This design was run with a modified .lib file in place of the original IHP SG13G2 PDK's. Gate delays, capacitances and power were changed (see the excerpt below), so these are not the results of the original IHP SG13G2. The PDK's .lef, .gds and wire RC files are unchanged.

===== config.mk =====
export PLATFORM = ihp-sg13g2
export DESIGN_NAME = lab3_cache_line_xfer
export DESIGN_NICKNAME = d
export VERILOG_FILES = /design/src/rtl/lab3_cache_line_xfer.sv
export SDC_FILE = /design/constraint.sdc
export NUM_CORES = 1
export LEC_CHECK = 0
export BUFFER_PORTS_ARGS = -buffer_cell sg13g2_buf_2
export CORE_MARGIN = 22
export CORE_UTILIZATION = 45
export DETAILED_ROUTE_END_ITERATION = 7
export LIB_FILES = /design/modified/sg13g2_stdcell_typ_1p20V_25C.lib
export PLACE_DENSITY = 0.68
export SLEW_MARGIN = 0
export SYNTH_ARGS = -nofsm -noshare
export SYNTH_HDL_FRONTEND = slang
export SYNTH_SLANG_ARGS = --single-unit

===== constraint.sdc =====
create_clock -name clk -period 13.25 [get_ports clk]
set_input_delay 1.325 -clock clk [delete_from_list [all_inputs] [get_ports clk]]
set_output_delay 1.325 -clock clk [all_outputs]
set_load 0.05 [all_outputs]

===== src/rtl/lab3_cache_line_xfer.sv =====
// Line transfer engine: turns one refill/spill line command into WORDS in-order
// single-word memory requests and returns the assembled line or a spill ack.
`timescale 1ns/1ps
module lab3_cache_line_xfer #(
   parameter int unsigned WORDS  = 4,
   parameter int unsigned DATA_W = 32,
   parameter int unsigned ADDR_W = 32
) (
   input  logic                      clk,
   input  logic                      reset,
   input  logic                      cmd_val,
   output logic                      cmd_rdy,
   input  logic                      cmd_type,
   input  logic [ADDR_W-1:0]         cmd_addr,
   input  logic [WORDS*DATA_W-1:0]   cmd_data,
   output logic                      memreq_val,
   input  logic                      memreq_rdy,
   output logic                      memreq_type,
   output logic [ADDR_W-1:0]         memreq_addr,
   output logic [DATA_W-1:0]         memreq_data,
   input  logic                      memresp_val,
   output logic                      memresp_rdy,
   input  logic                      memresp_type,
   input  logic [DATA_W-1:0]         memresp_data,
   output logic                      done_val,
   input  logic                      done_rdy,
   output logic                      done_type,
   output logic [WORDS*DATA_W-1:0]   done_data
);

   localparam int unsigned LINE_W = WORDS * DATA_W;
   localparam int unsigned OFF    = $clog2(LINE_W / 8);
   localparam int unsigned IDX_W  = $clog2(WORDS);
   localparam int unsigned CNT_W  = IDX_W + 1;
   localparam int unsigned BYTES  = DATA_W / 8;
   localparam logic [ADDR_W-1:0] BASE_MASK = {ADDR_W{1'b1}} << OFF;

   typedef enum logic [1:0] {IDLE, XFER, DONE} state_e;

   state_e              state_q, state_d;
   logic                type_q, type_d;
   logic [ADDR_W-1:0]   base_q, base_d;
   logic [LINE_W-1:0]   line_q, line_d;
   logic [LINE_W-1:0]   buf_q, buf_d;
   logic [CNT_W-1:0]    req_cnt_q, req_cnt_d;
   logic [CNT_W-1:0]    resp_cnt_q, resp_cnt_d;
   logic [IDX_W-1:0]    req_idx, resp_idx;
   logic                req_ok, resp_ok;

   assign req_idx  = req_cnt_q[IDX_W-1:0];
   assign resp_idx = resp_cnt_q[IDX_W-1:0];
   assign req_ok   = (state_q == XFER) && (req_cnt_q < CNT_W'(WORDS));
   assign resp_ok  = (state_q == XFER) && (resp_cnt_q < req_cnt_q);

   always_ff @(posedge clk or posedge reset) begin
      if (reset) begin
         state_q    <= IDLE;
         type_q     <= 1'b0;
         base_q     <= '0;
         line_q     <= '0;
         buf_q      <= '0;
         req_cnt_q  <= '0;
         resp_cnt_q <= '0;
      end else begin
         state_q    <= state_d;
         type_q     <= type_d;
         base_q     <= base_d;
         line_q     <= line_d;
         buf_q      <= buf_d;
         req_cnt_q  <= req_cnt_d;
         resp_cnt_q <= resp_cnt_d;
      end
   end

   // Next-state and handshake outputs; memreq_* depend only on registered state.
   always_comb begin
      state_d     = state_q;
      type_d      = type_q;
      base_d      = base_q;
      line_d      = line_q;
      buf_d       = buf_q;
      req_cnt_d   = req_cnt_q;
      resp_cnt_d  = resp_cnt_q;
      cmd_rdy     = 1'b0;
      memreq_val  = 1'b0;
      memreq_type = 1'b0;
      memreq_addr = base_q + ADDR_W'(req_cnt_q) * ADDR_W'(BYTES);
      memreq_data = '0;
      memresp_rdy = 1'b0;
      done_val    = 1'b0;
      done_type   = 1'b0;
      done_data   = '0;
      case (state_q)
         IDLE: begin
            cmd_rdy = 1'b1;
            if (cmd_val) begin
               type_d     = cmd_type;
               base_d     = cmd_addr & BASE_MASK;
               line_d     = cmd_data;
               buf_d      = '0;
               req_cnt_d  = '0;
               resp_cnt_d = '0;
               state_d    = XFER;
            end
         end
         XFER: begin
            memreq_val  = req_ok;
            memreq_type = type_q;
            memreq_data = type_q ? line_q[req_idx*DATA_W +: DATA_W] : '0;
            memresp_rdy = resp_ok;
            if (req_ok && memreq_rdy) begin
               req_cnt_d = req_cnt_q + CNT_W'(1);
            end
            if (resp_ok && memresp_val) begin
               if (!type_q) begin
                  buf_d[resp_idx*DATA_W +: DATA_W] = memresp_data;
               end
               resp_cnt_d = resp_cnt_q + CNT_W'(1);
               if (resp_cnt_q == CNT_W'(WORDS - 1)) begin
                  state_d = DONE;
               end
            end
         end
         DONE: begin
            done_val  = 1'b1;
            done_type = type_q;
            done_data = type_q ? '0 : buf_q;
            if (done_rdy) begin
               state_d = IDLE;
            end
         end
         default: state_d = IDLE;
      endcase
   end

   // Memory must answer with the same operation type it was asked for.
   resp_type_match_a: assert property (@(posedge clk) disable iff (reset)
      (memresp_val && memresp_rdy) |-> (memresp_type == type_q));

endmodule


===== ihp-sg13g2_excerpts/config.mk =====
# Excerpt of ihp-sg13g2/config.mk
# The design's config.mk overrides what is set with ?=.
export DONT_USE_CELLS += \
sg13g2_lgcp_1 \
sg13g2_sighold \
sg13g2_slgcp_1 \
sg13g2_dfrbp_2
export IO_PLACER_V ?= Metal2
export IO_PLACER_H ?= Metal3
export CORE_MARGIN ?= 17.5
export PLACE_DENSITY ?= 0.65
export MIN_ROUTING_LAYER    ?= Metal2
export MAX_ROUTING_LAYER    ?= Metal5

===== ihp-sg13g2_excerpts/tech.lef =====
# Excerpt of ihp-sg13g2/lef/sg13g2_tech.lef
LAYER Metal1
  TYPE ROUTING ;
  DIRECTION HORIZONTAL ;
  PITCH 0.42 ;
  WIDTH 0.16 ;
END Metal1
LAYER Metal2
  TYPE ROUTING ;
  DIRECTION VERTICAL ;
  PITCH 0.48 ;
  WIDTH 0.20 ;
END Metal2
LAYER Metal3
  TYPE ROUTING ;
  DIRECTION HORIZONTAL ;
  PITCH 0.42 ;
  WIDTH 0.20 ;
END Metal3
LAYER Metal4
  TYPE ROUTING ;
  DIRECTION VERTICAL ;
  PITCH 0.48 ;
  WIDTH 0.20 ;
END Metal4
LAYER Metal5
  TYPE ROUTING ;
  DIRECTION HORIZONTAL ;
  PITCH 0.42 ;
  WIDTH 0.20 ;
END Metal5
# Excerpt of ihp-sg13g2/lef/sg13g2_stdcell.lef
SITE CoreSite
  CLASS CORE ;
  SIZE 0.48 BY 3.78 ;
END CoreSite

===== ihp-sg13g2_excerpts/setRC.tcl =====
# Excerpt of ihp-sg13g2/setRC.tcl
# Resistance in kohm and capacitance in pF, per um of wire. Final timing uses extracted values instead.
set_layer_rc -layer Metal2 -resistance 2.53519E-03 -capacitance 1.69121E-04
set_layer_rc -layer Metal3 -resistance 1.54329E-03 -capacitance 1.82832E-04
set_layer_rc -layer Metal4 -resistance 6.31424E-04 -capacitance 1.66454E-04
set_layer_rc -layer Metal5 -resistance 6.84051E-04 -capacitance 8.57431E-05
set_wire_rc -signal -resistance 2.07259E-03 -capacitance 1.73072E-04
set_wire_rc -clock -resistance 2.48603E-03 -capacitance 1.44812E-04

===== ihp-sg13g2_excerpts/modified/cells.lib =====
/* Modified .lib (not the original IHP SG13G2 values) */
/* Excerpt of the modified library that the flow read. It holds, for a selection of cell families,
   the type with the most instances after synthesis. It also covers part of the worst setup path
   after layout. Some of that path's arcs have their delay table, with only the index points near
   the path's slews and loads. Of an arc's conditions, only those that set its delay on the path are
   kept. The other tables are samples, cut to their first index points. Everything else is left out.
   */
/* /design/modified/sg13g2_stdcell_typ_1p20V_25C.lib (modified) */
library (sg13g2_stdcell_typ_1p20V_25C) {
  delay_model : table_lookup;
  capacitive_load_unit (1,pf);
  leakage_power_unit : "1pW";
  time_unit : "1ns";
  voltage_unit : "1V";
  nom_voltage : 1.2;
  power_lut_template (POWER_7x7ds1) {
    variable_1 : input_transition_time;
    variable_2 : total_output_net_capacitance;
  }
  lu_table_template (TIMING_DELAY_7x7ds1) {
    variable_1 : input_net_transition;
    variable_2 : total_output_net_capacitance;
  }
  power_lut_template (passive_POWER_7x1ds1) {
    variable_1 : input_transition_time;
  }
  cell (sg13g2_a21oi_1) {
    area : 9.072;
    cell_leakage_power : 133.938;
    pin (Y) {
      direction : "output";
      function : "!((A1*A2)+B1)";
      max_capacitance : 0.3;
      timing () {
        related_pin : "A1";
        timing_sense : negative_unate;
        timing_type : combinational;
        cell_rise (TIMING_DELAY_7x7ds1) {
          index_1 ("0.0186, 0.0966, 0.174");
          index_2 ("0.001, 0.0234, 0.039");
          values ( \
            "0.0403428, 0.153685, 0.231113", \
            "0.0624771, 0.181599, 0.259392", \
            "0.0745935, 0.205069, 0.283852" \
          );
        }
      }
    }
    pin (A1) {
      direction : "input";
      capacitance : 0.00265225;
      rise_capacitance : 0.00262761;
      fall_capacitance : 0.00267689;
    }
    pin (A2) {
      direction : "input";
      capacitance : 0.00268355;
      rise_capacitance : 0.00272432;
      fall_capacitance : 0.00264278;
    }
    pin (B1) {
      direction : "input";
      capacitance : 0.0025329;
      rise_capacitance : 0.00259494;
      fall_capacitance : 0.00247086;
    }
  }
  cell (sg13g2_and2_1) {
    area : 9.072;
    cell_leakage_power : 82.566;
    pin (X) {
      direction : "output";
      function : "(A*B)";
      max_capacitance : 0.3;
    }
    pin (A) {
      direction : "input";
      capacitance : 0.00272054;
      rise_capacitance : 0.00272248;
      fall_capacitance : 0.00271859;
    }
    pin (B) {
      direction : "input";
      capacitance : 0.00271365;
      rise_capacitance : 0.00277077;
      fall_capacitance : 0.00265653;
    }
  }
  cell (sg13g2_and4_1) {
    area : 14.5152;
    pin (X) {
      direction : "output";
      function : "(A*B*C*D)";
      max_capacitance : 0.3;
      timing () {
        related_pin : "D";
        timing_sense : positive_unate;
        timing_type : combinational;
        cell_rise (TIMING_DELAY_7x7ds1) {
          index_1 ("0.0966, 0.174");
          index_2 ("0.001, 0.0234");
          values ( \
            "0.204495, 0.306035", \
            "0.229539, 0.332355" \
          );
        }
      }
    }
    pin (A) {
      direction : "input";
      capacitance : 0.00253565;
      rise_capacitance : 0.00252135;
      fall_capacitance : 0.00254996;
    }
    pin (B) {
      direction : "input";
      capacitance : 0.0026705;
      rise_capacitance : 0.00270738;
      fall_capacitance : 0.0026336;
    }
    pin (C) {
      direction : "input";
      capacitance : 0.00266557;
      rise_capacitance : 0.00271242;
      fall_capacitance : 0.00261873;
    }
    pin (D) {
      direction : "input";
      capacitance : 0.00267409;
      rise_capacitance : 0.00273104;
      fall_capacitance : 0.00261713;
    }
  }
  cell (sg13g2_buf_1) {
    area : 7.2576;
    cell_leakage_power : 80.5314;
    pin (X) {
      direction : "output";
      function : "A";
      max_capacitance : 0.3;
    }
    pin (A) {
      direction : "input";
      capacitance : 0.00226339;
      rise_capacitance : 0.00229273;
      fall_capacitance : 0.00223405;
    }
  }
  cell (sg13g2_buf_2) {
    area : 9.072;
    pin (X) {
      direction : "output";
      function : "A";
      max_capacitance : 0.6;
      timing () {
        related_pin : "A";
        timing_sense : positive_unate;
        timing_type : combinational;
        cell_fall (TIMING_DELAY_7x7ds1) {
          index_1 ("0.0186, 0.0966, 0.174");
          index_2 ("0.0468, 0.078");
          values ( \
            "0.117665, 0.151398", \
            "0.153743, 0.187557", \
            "0.178471, 0.212432" \
          );
        }
      }
    }
    pin (A) {
      direction : "input";
      capacitance : 0.00261926;
      rise_capacitance : 0.002663;
      fall_capacitance : 0.00257552;
    }
  }
  cell (sg13g2_dfrbpq_1) {
    area : 48.9888;
    cell_leakage_power : 296.099;
    pin (Q) {
      direction : "output";
      function : "IQ";
      max_capacitance : 0.3;
      timing () {
        related_pin : "CLK";
        timing_sense : non_unate;
        timing_type : rising_edge;
        cell_rise (TIMING_DELAY_7x7ds1) {
          index_1 ("0.0186, 0.0966");
          index_2 ("0.001, 0.0234");
          values ( \
            "0.181322, 0.257005", \
            "0.224904, 0.301254" \
          );
        }
      }
    }
    pin (CLK) {
      direction : "input";
      capacitance : 0.00218805;
      rise_capacitance : 0.00234579;
      fall_capacitance : 0.00200402;
      internal_power () {
        rise_power (passive_POWER_7x1ds1) {
          index_1 ("0.0186, 0.0966");
          values ( \
            "0.0107154, 0.0103407" \
          );
        }
      }
    }
    pin (D) {
      direction : "input";
      capacitance : 0.0011215;
      rise_capacitance : 0.00111353;
      fall_capacitance : 0.00112948;
    }
    pin (RESET_B) {
      direction : "input";
      capacitance : 0.00401846;
      rise_capacitance : 0.00402631;
      fall_capacitance : 0.00401192;
    }
    ff (IQ,IQN) {
      clear : "RESET_B'";
      clocked_on : "CLK";
      next_state : "D";
    }
  }
  cell (sg13g2_inv_1) {
    area : 5.4432;
    cell_leakage_power : 50.4026;
    pin (Y) {
      direction : "output";
      function : "!(A)";
      max_capacitance : 0.3;
      timing () {
        related_pin : "A";
        timing_sense : negative_unate;
        timing_type : combinational;
        cell_rise (TIMING_DELAY_7x7ds1) {
          index_1 ("0.0186, 0.0966, 0.174");
          index_2 ("0.001, 0.0234, 0.039");
          values ( \
            "0.0250889, 0.103574, 0.156327", \
            "0.0485967, 0.155402, 0.210257", \
            "0.0603403, 0.196457, 0.257709" \
          );
        }
      }
    }
    pin (A) {
      direction : "input";
      capacitance : 0.00252336;
      rise_capacitance : 0.0025689;
      fall_capacitance : 0.00247782;
    }
  }
  cell (sg13g2_mux2_1) {
    area : 18.144;
    cell_leakage_power : 266.046;
    pin (X) {
      direction : "output";
      function : "(!S*A0)+(S*A1)";
      max_capacitance : 0.3;
      timing () {
        related_pin : "A0";
        timing_sense : positive_unate;
        timing_type : combinational;
        cell_rise (TIMING_DELAY_7x7ds1) {
          index_1 ("0.0186, 0.0966");
          index_2 ("0.001, 0.0234, 0.039");
          values ( \
            "0.0863164, 0.163473, 0.211971", \
            "0.125117, 0.202637, 0.251241" \
          );
        }
      }
      internal_power () {
        related_pin : "S";
        rise_power (POWER_7x7ds1) {
          index_1 ("0.0186, 0.0966, 0.174");
          index_2 ("0.001, 0.0234, 0.039");
          values ( \
            "0.0108014, 0.0112543, 0.011287", \
            "0.0106927, 0.0111226, 0.0111921", \
            "0.0106555, 0.0110012, 0.0110745" \
          );
        }
      }
    }
    pin (A0) {
      direction : "input";
      capacitance : 0.00216883;
      rise_capacitance : 0.00220195;
      fall_capacitance : 0.0021357;
    }
    pin (A1) {
      direction : "input";
      capacitance : 0.00225;
      rise_capacitance : 0.00228298;
      fall_capacitance : 0.00221701;
    }
    pin (S) {
      direction : "input";
      capacitance : 0.00393924;
      rise_capacitance : 0.00397534;
      fall_capacitance : 0.00390314;
    }
  }
  cell (sg13g2_nand2_1) {
    area : 7.2576;
    cell_leakage_power : 62.5591;
    pin (Y) {
      direction : "output";
      function : "!(A*B)";
      max_capacitance : 0.3;
    }
    pin (A) {
      direction : "input";
      capacitance : 0.00204901;
      rise_capacitance : 0.00207862;
      fall_capacitance : 0.0020194;
    }
    pin (B) {
      direction : "input";
      capacitance : 0.00211447;
      rise_capacitance : 0.00219818;
      fall_capacitance : 0.00203074;
    }
  }
  cell (sg13g2_nand4_1) {
    area : 10.8864;
    pin (Y) {
      direction : "output";
      function : "!(A*B*C*D)";
      max_capacitance : 0.3;
      timing () {
        related_pin : "D";
        timing_sense : negative_unate;
        timing_type : combinational;
        cell_fall (TIMING_DELAY_7x7ds1) {
          index_1 ("0.3294, 0.6408, 1.263");
          index_2 ("0.001, 0.0234");
          values ( \
            "0.234835, 0.545183", \
            "0.288956, 0.650461", \
            "0.352233, 0.818576" \
          );
        }
      }
    }
    pin (A) {
      direction : "input";
      capacitance : 0.00203843;
      rise_capacitance : 0.00206075;
      fall_capacitance : 0.0020161;
    }
    pin (B) {
      direction : "input";
      capacitance : 0.00213734;
      rise_capacitance : 0.00220596;
      fall_capacitance : 0.00206872;
    }
    pin (C) {
      direction : "input";
      capacitance : 0.00215064;
      rise_capacitance : 0.00222828;
      fall_capacitance : 0.002073;
    }
    pin (D) {
      direction : "input";
      capacitance : 0.00212953;
      rise_capacitance : 0.0022161;
      fall_capacitance : 0.00204297;
    }
  }
  cell (sg13g2_nor2b_1) {
    area : 9.072;
    cell_leakage_power : 152.402;
    pin (Y) {
      direction : "output";
      function : "!(A+!B_N)";
      max_capacitance : 0.3;
    }
    pin (A) {
      direction : "input";
      capacitance : 0.00228031;
      rise_capacitance : 0.00233796;
      fall_capacitance : 0.00222267;
    }
    pin (B_N) {
      direction : "input";
      capacitance : 0.00176743;
      rise_capacitance : 0.00179098;
      fall_capacitance : 0.00174388;
    }
  }
  cell (sg13g2_nor4_2) {
    area : 21.7728;
    pin (Y) {
      direction : "output";
      function : "!(A+B+C+D)";
      max_capacitance : 0.6;
      timing () {
        related_pin : "D";
        timing_sense : negative_unate;
        timing_type : combinational;
        cell_rise (TIMING_DELAY_7x7ds1) {
          index_1 ("0.3294, 0.6408, 1.263");
          index_2 ("0.001, 0.0468");
          values ( \
            "0.135879, 0.47291", \
            "0.174406, 0.580954", \
            "0.231016, 0.740432" \
          );
        }
      }
    }
    pin (A) {
      direction : "input";
      capacitance : 0.00449193;
      rise_capacitance : 0.00444003;
      fall_capacitance : 0.00454381;
    }
    pin (B) {
      direction : "input";
      capacitance : 0.00445938;
      rise_capacitance : 0.00444585;
      fall_capacitance : 0.00447291;
    }
    pin (C) {
      direction : "input";
      capacitance : 0.00442421;
      rise_capacitance : 0.00444612;
      fall_capacitance : 0.0044023;
    }
    pin (D) {
      direction : "input";
      capacitance : 0.0043165;
      rise_capacitance : 0.00446057;
      fall_capacitance : 0.00417242;
    }
  }
  cell (sg13g2_o21ai_1) {
    area : 9.072;
    cell_leakage_power : 116.509;
    pin (Y) {
      direction : "output";
      function : "!((A1+A2)*B1)";
      max_capacitance : 0.3;
      timing () {
        related_pin : "A1";
        timing_sense : negative_unate;
        timing_type : combinational;
        cell_rise (TIMING_DELAY_7x7ds1) {
          index_1 ("0.0186, 0.0966");
          index_2 ("0.001, 0.0234, 0.039");
          values ( \
            "0.0668415, 0.223627, 0.330984", \
            "0.0953483, 0.256032, 0.363672" \
          );
        }
      }
      internal_power () {
        related_pin : "B1";
        rise_power (POWER_7x7ds1) {
          index_1 ("0.0186, 0.0966");
          index_2 ("0.001, 0.0234");
          values ( \
            "0.00115651, 0.00150723", \
            "0.00105178, 0.00134604" \
          );
        }
      }
    }
    pin (A1) {
      direction : "input";
      capacitance : 0.00350641;
      rise_capacitance : 0.00360275;
      fall_capacitance : 0.00341008;
    }
    pin (A2) {
      direction : "input";
      capacitance : 0.00347422;
      rise_capacitance : 0.00366864;
      fall_capacitance : 0.00327981;
    }
    pin (B1) {
      direction : "input";
      capacitance : 0.00333802;
      rise_capacitance : 0.0034316;
      fall_capacitance : 0.00324443;
    }
  }
  cell (sg13g2_or3_1) {
    area : 12.7008;
    cell_leakage_power : 73.1538;
    pin (X) {
      direction : "output";
      function : "(A+B+C)";
      max_capacitance : 0.3;
      timing () {
        related_pin : "A";
        timing_sense : positive_unate;
        timing_type : combinational;
        cell_rise (TIMING_DELAY_7x7ds1) {
          index_1 ("0.0186, 0.0966, 0.174");
          index_2 ("0.001, 0.0234, 0.039");
          values ( \
            "0.101999, 0.208871, 0.277933", \
            "0.166598, 0.274094, 0.343092", \
            "0.210518, 0.319738, 0.388677" \
          );
        }
      }
    }
    pin (A) {
      direction : "input";
      capacitance : 0.00243858;
      rise_capacitance : 0.00244852;
      fall_capacitance : 0.00242864;
    }
    pin (B) {
      direction : "input";
      capacitance : 0.00237597;
      rise_capacitance : 0.00241052;
      fall_capacitance : 0.00234143;
    }
    pin (C) {
      direction : "input";
      capacitance : 0.0022589;
      rise_capacitance : 0.00234943;
      fall_capacitance : 0.00216837;
    }
  }
  cell (sg13g2_tielo) {
    area : 7.2576;
    cell_leakage_power : 44.543;
    pin (L_LO) {
      direction : "output";
      function : "0";
    }
  }
  cell (sg13g2_xnor2_1) {
    area : 14.5152;
    cell_leakage_power : 122.703;
    pin (Y) {
      direction : "output";
      function : "!(A^B)";
      max_capacitance : 0.3;
      timing () {
        related_pin : "B";
        timing_sense : positive_unate;
        timing_type : combinational;
        when : "A";
        cell_fall (TIMING_DELAY_7x7ds1) {
          index_1 ("0.174, 0.3294");
          index_2 ("0.001, 0.0234, 0.039");
          values ( \
            "0.192112, 0.338135, 0.436418", \
            "0.238015, 0.388102, 0.486133" \
          );
        }
      }
    }
    pin (A) {
      direction : "input";
      capacitance : 0.00607153;
      rise_capacitance : 0.00610738;
      fall_capacitance : 0.00603569;
    }
    pin (B) {
      direction : "input";
      capacitance : 0.00549537;
      rise_capacitance : 0.00551838;
      fall_capacitance : 0.00547237;
    }
  }
}

# results with the modified .lib
Cells and area after synthesis, for the excerpt's cell types.
Instances and area: dfrbpq_1 (number 293, total area 14353.7 µm²); o21ai_1 (number 265, total area 2404.1 µm²); mux2_1 (number 158, total area 2866.8 µm²); and2_1 (number 134, total area 1215.6 µm²); buf_1 (number 100, total area 725.8 µm²); nand2_1 (number 48, total area 348.4 µm²); nor2b_1 (number 38, total area 344.7 µm²); xnor2_1 (number 18, total area 261.3 µm²); inv_1 (number 13, total area 70.8 µm²); buf_2 (number 8, total area 72.6 µm²); a21oi_1 (number 7, total area 63.5 µm²); nand4_1 (number 4, total area 43.5 µm²); and4_1 (number 3, total area 43.5 µm²); or3_1 (number 2, total area 25.4 µm²); nor4_2 (number 1, total area 21.8 µm²); tielo (number 1, total area 7.3 µm²); other types (13) (number 90, total area 1794.4 µm²); all cells (number 1183, total area 24663.1 µm²).

Slew, load and delay along the final worst setup path. With extracted wires. A load is pins plus wire; the timer also models wire resistance, so a delay can differ from the table's value at that load.

Path kind: register to output. Launch clock arrival: 0.2844 ns.

Arcs: dfrbpq_1 (timing arc CLK to Q, edge in and out rise to rise, wire delay to the input 0.0000 ns, input slew 0.0230 ns, fanout 6, output load 0.0203 pF, cell delay 0.2489 ns, output arrival 0.5334 ns); and4_1 (timing arc D to X, edge in and out rise to rise, wire delay to the input 0.0002 ns, input slew 0.1041 ns, fanout 5, output load 0.0219 pF, cell delay 0.3017 ns, output arrival 0.8353 ns); nand4_1 (timing arc A to Y, edge in and out rise to fall, wire delay to the input 0.0004 ns, input slew 0.1373 ns, fanout 3, output load 0.0197 pF, cell delay 0.3924 ns, output arrival 1.2280 ns); nor4_2 (timing arc D to Y, edge in and out fall to rise, wire delay to the input 0.0003 ns, input slew 0.3853 ns, fanout 5, output load 0.0313 pF, cell delay 0.3734 ns, output arrival 1.6018 ns); nand4_1 (timing arc D to Y, edge in and out rise to fall, wire delay to the input 0.0012 ns, input slew 0.3650 ns, fanout 1, output load 0.0107 pF, cell delay 0.3781 ns, output arrival 1.9810 ns); xnor2_1 (timing arc B to Y, edge in and out fall to fall, wire delay to the input 0.0002 ns, input slew 0.2589 ns, fanout 1, output load 0.0036 pF, cell delay 0.2347 ns, output arrival 2.2159 ns); buf_2 (timing arc A to X, edge in and out fall to fall, wire delay to the input 0.0000 ns, input slew 0.0901 ns, fanout 1, output load 0.0546 pF, cell delay 0.1586 ns, output arrival 2.3745 ns).

Data arrival time: 2.3754 ns. Data required time: 11.9250 ns. Slack: 9.5496 ns.

# results with the modified .lib
==> results by group <==
Setup path
  – Crit-path cells: and4_1, nand4_1, nor4_2, nand4_1, xnor2_1, buf_2
  – Critical-path top delay cell: nand4_1
  – Max incr delay on CP: 390 ps
  – CP Data Arrival Time: 2380 ps
  – Worst Path Max Fanout: 6
  – CP Launch Type: flip-flop
  – Capture point of the worst reg-to-reg path: buf_q[11]$_DFFE_PP0P_
  – WP data required: 11,930 ps
  – Setup slack, reg-to-reg: 10,690 ps
  – Setup CP Type: reg -> out
  – Critical path capture point type: output pin
  – R2R depth: 13
  – CP Launch Point: req_cnt_q[2]$_DFFE_PP0P_
  – Most common cell on crit path: nand4_1
  – Crit Reg-Reg Startpoint: req_cnt_q[0]$_DFFE_PP0P_

Status
  – Outcome: finished clean

Placed design
  – Cell total after placement: 1,632
  – Placed Area: 0.02861 sq mm
  – IO Port Bufs: 390
  – HPWL Detailed: 47.66 mm
  – RD Place Congestion: 0.6118

Synth
  – Yosys warning count: 1
  – Netlist cell types: 29
  – Most numerous cell in the Yosys netlist: dfrbpq_1
  – Ys flop type: dfrbpq_1
  – Post-Synthesis Mean Instance Area: 20.85 sq um
  – Register area share after synthesis: 0.5820
  – Top post-synthesis cells by area: dfrbpq_1 58%, mux2_1 12%, o21ai_1 9.7%, mux4_1 4.9%, and2_1 4.9%
  – Synth cell count leaders: 293 x dfrbpq_1, 265 x o21ai_1, 158 x mux2_1, 134 x and2_1, 100 x buf_1
  – Synth area leader: dfrbpq_1
  – Flops & latches, synth: 293
  – Gate Count Post-Synth: 1,183
  – Mapped Area: 0.02466 sq mm
  – Post-synth top area share: 0.5820

Timing
  – Finish-stage setup viols: 0
  – Period utilization: 0.2793
  – Fin. max-slew vios: 0
  – Slew @ Worst Pin: 402.0 ps
  – Post-layout minimum cycle time: 3700 ps
  – Max Freq: 0.2702 GHz
  – Skew final: 9.839 ps
  – RSZ-0062 raised after global routing: no
  – Final setup TNS: 0 ps
  – Slew HR: 0.8397
  – Max-fanout violation count: 0
  – Fin. Hold Viols: 0

Min path
  – Worst hold endpoint: buf_q[12]$_DFFE_PP0P_
  – HP Start: buf_q[12]$_DFFE_PP0P_
  – Hold Crit Depth: 2
  – Tightest Hold Check Type: reg -> reg

Floorplanning
  – Core region area: 0.05390 sq mm
  – Die Area: 0.07735 sq mm
  – Die X: 278.1 um
  – Die H: 278.1 um
  – Row count: 61
  – Initial cell density of the core: 0.4576
  – # IOs: 398
  – Tapcells: 0

Drt
  – Antenna Nets Post-Route: 0
  – DR vias: 10.31k
  – Routed WL: 58.20 mm
  – WL per Instance: 34.60 um
  – Drt drc: 0
  – Drt pass-1 iters: 5
  – Via density: 6.127
  – 1st-iter DRT viols: 421

GRT
  – Gr usage total: 0.09520
  – Initial antenna violation count: 0
  – Pin count of the biggest net entering global routing: 9
  – Aggregate global routing overflow: 0
  – First-pass GRT wire length: 85.14 mm
  – Vias in the first global route: 11.33k

Finish
  – Nets: 1,880
  – Syn-to-layout area delta: 24.31%
  – Layout Utilization: 0.5688
  – Antenna Cells: 0
  – Final Instance Area: 0.03066 sq mm
  – Fin cells: 1,682
  – Share of cells above drive strength 1: 0.2622

Clock network
  – CTS Buf Count: 46
  – H-tree levels: 3
  – Clk buf depth: 3
  – Post-CTS Hold Buffers: 0
  – Root Driver: buf_8
  – Postcts setup bufs: 0
  – CTS tree: done
  – Post-cts gate resize count: 0
  – CTS Sinks: 293
  – Clock transition at path regs: 20 ps
  – Clock latency on the worst-skew pair: 290 ps

Flow run
  – Max Cap Violations: 0

Power and ir drop
  – Static leakage power: 1.291 uW
  – Pwr Density: 113.3 mW/mm^2
  – Tot Pwr: 3472 uW
  – VDD IR-drop max: 0.9840 mV
[final cells by class]
type | instances | area, sq um
repair buffers | 557 | 4750
tie cells | 2 | 14.52
flip-flops and latches | 293 | 14350
clock buffers | 50 | 2050
inverters | 13 | 70.76
fillers | 2748 | 23240
multi-input cells | 767 | 9419
[power breakdown]
part / switching (uW) / internal (uW) / total (uW)
registers: 151 / 1680 / 1840
clock network: 232 / 354 / 587
logic: 612 / 437 / 1050
[metrics by stage]
stage,worst slack (ps),hold WS (ps)
2_1_floorplan,6791,302.3
4_1_cts,9490,325.0
5_1_grt,9278,331.6
6_report,9550,321.1
3_3_place_gp,9716,313.2
3_5_place_dp,9678,317.8
[worst max-delay path, delay by kind of cell, from the launching register on]
family / cells / cell delay (ps)
DFF: 1 / 250
and+or+nand+nor: 4 / 1440
xor gates and xnor gates: 1 / 230
buffers and inverters: 1 / 160
[registers in the layout (all words and copies together), names as in the netlist]
register and count:
line_q 128, base_q 28, req_cnt_q 3, type_q 1, resp_cnt_q 3, buf_q 128, state_q 2
[metal layers]
layer   share of wire  up-vias  global-route usage  wire (um)
Metal3           0.50       91              0.1725      29340
Metal4         0.0076        5                   0        443
Metal2           0.49     4841              0.2116      28400
Metal5        0.00024        -                   0         14
Metal1              -     5368                   -          -
[cell families after synthesis]
| family | after synthesis | synth area share |
|---|---|---|
| simple gates | 274 | 0.09829 |
| flops | 293 | 0.5820 |
| mux | 190 | 0.1657 |
| xor+xnor | 28 | 0.01648 |
| compound gates | 275 | 0.1014 |
| buf+inv | 122 | 0.03583 |
| other cells | 1 | 0.0002943 |
[cells in the final DEF (no fill, tap or decap), types with 2 or more instances in the layout]
cell type	count
nand2_1	48
nor2b_1	38
dfrbpq_1	293
or2_1	2
nand4_1	4
nand2b_1	8
mux2_1	158
xor2_1	10
buf_1	167
nor3_1	4
buf_2	390
and4_1	3
xnor2_1	18
nor2_1	17
tielo	2
a22oi_1	2
and2_1	134
buf_16	40
buf_8	10
mux4_1	32
a21oi_1	7
nand3_1	10
or3_1	2
o21ai_1	265
inv_1	13
[worst max-delay path by stage]
stage / endpoint / slack, ps / cells past startpoint
after floorplan: base_q[10]$_DFFE_PP0P_ / 6790 / 1
after global placement: buf_q[12]$_DFFE_PP0P_ / 9720 / 14
after detailed placement: buf_q[11]$_DFFE_PP0P_ / 9680 / 14
after CTS: memreq_addr[31] / 9490 / 6
after global routing: memreq_addr[31] / 9280 / 6
final: memreq_addr[31] / 9550 / 6
No activity file was read; power rests on OpenSTA's default activity.
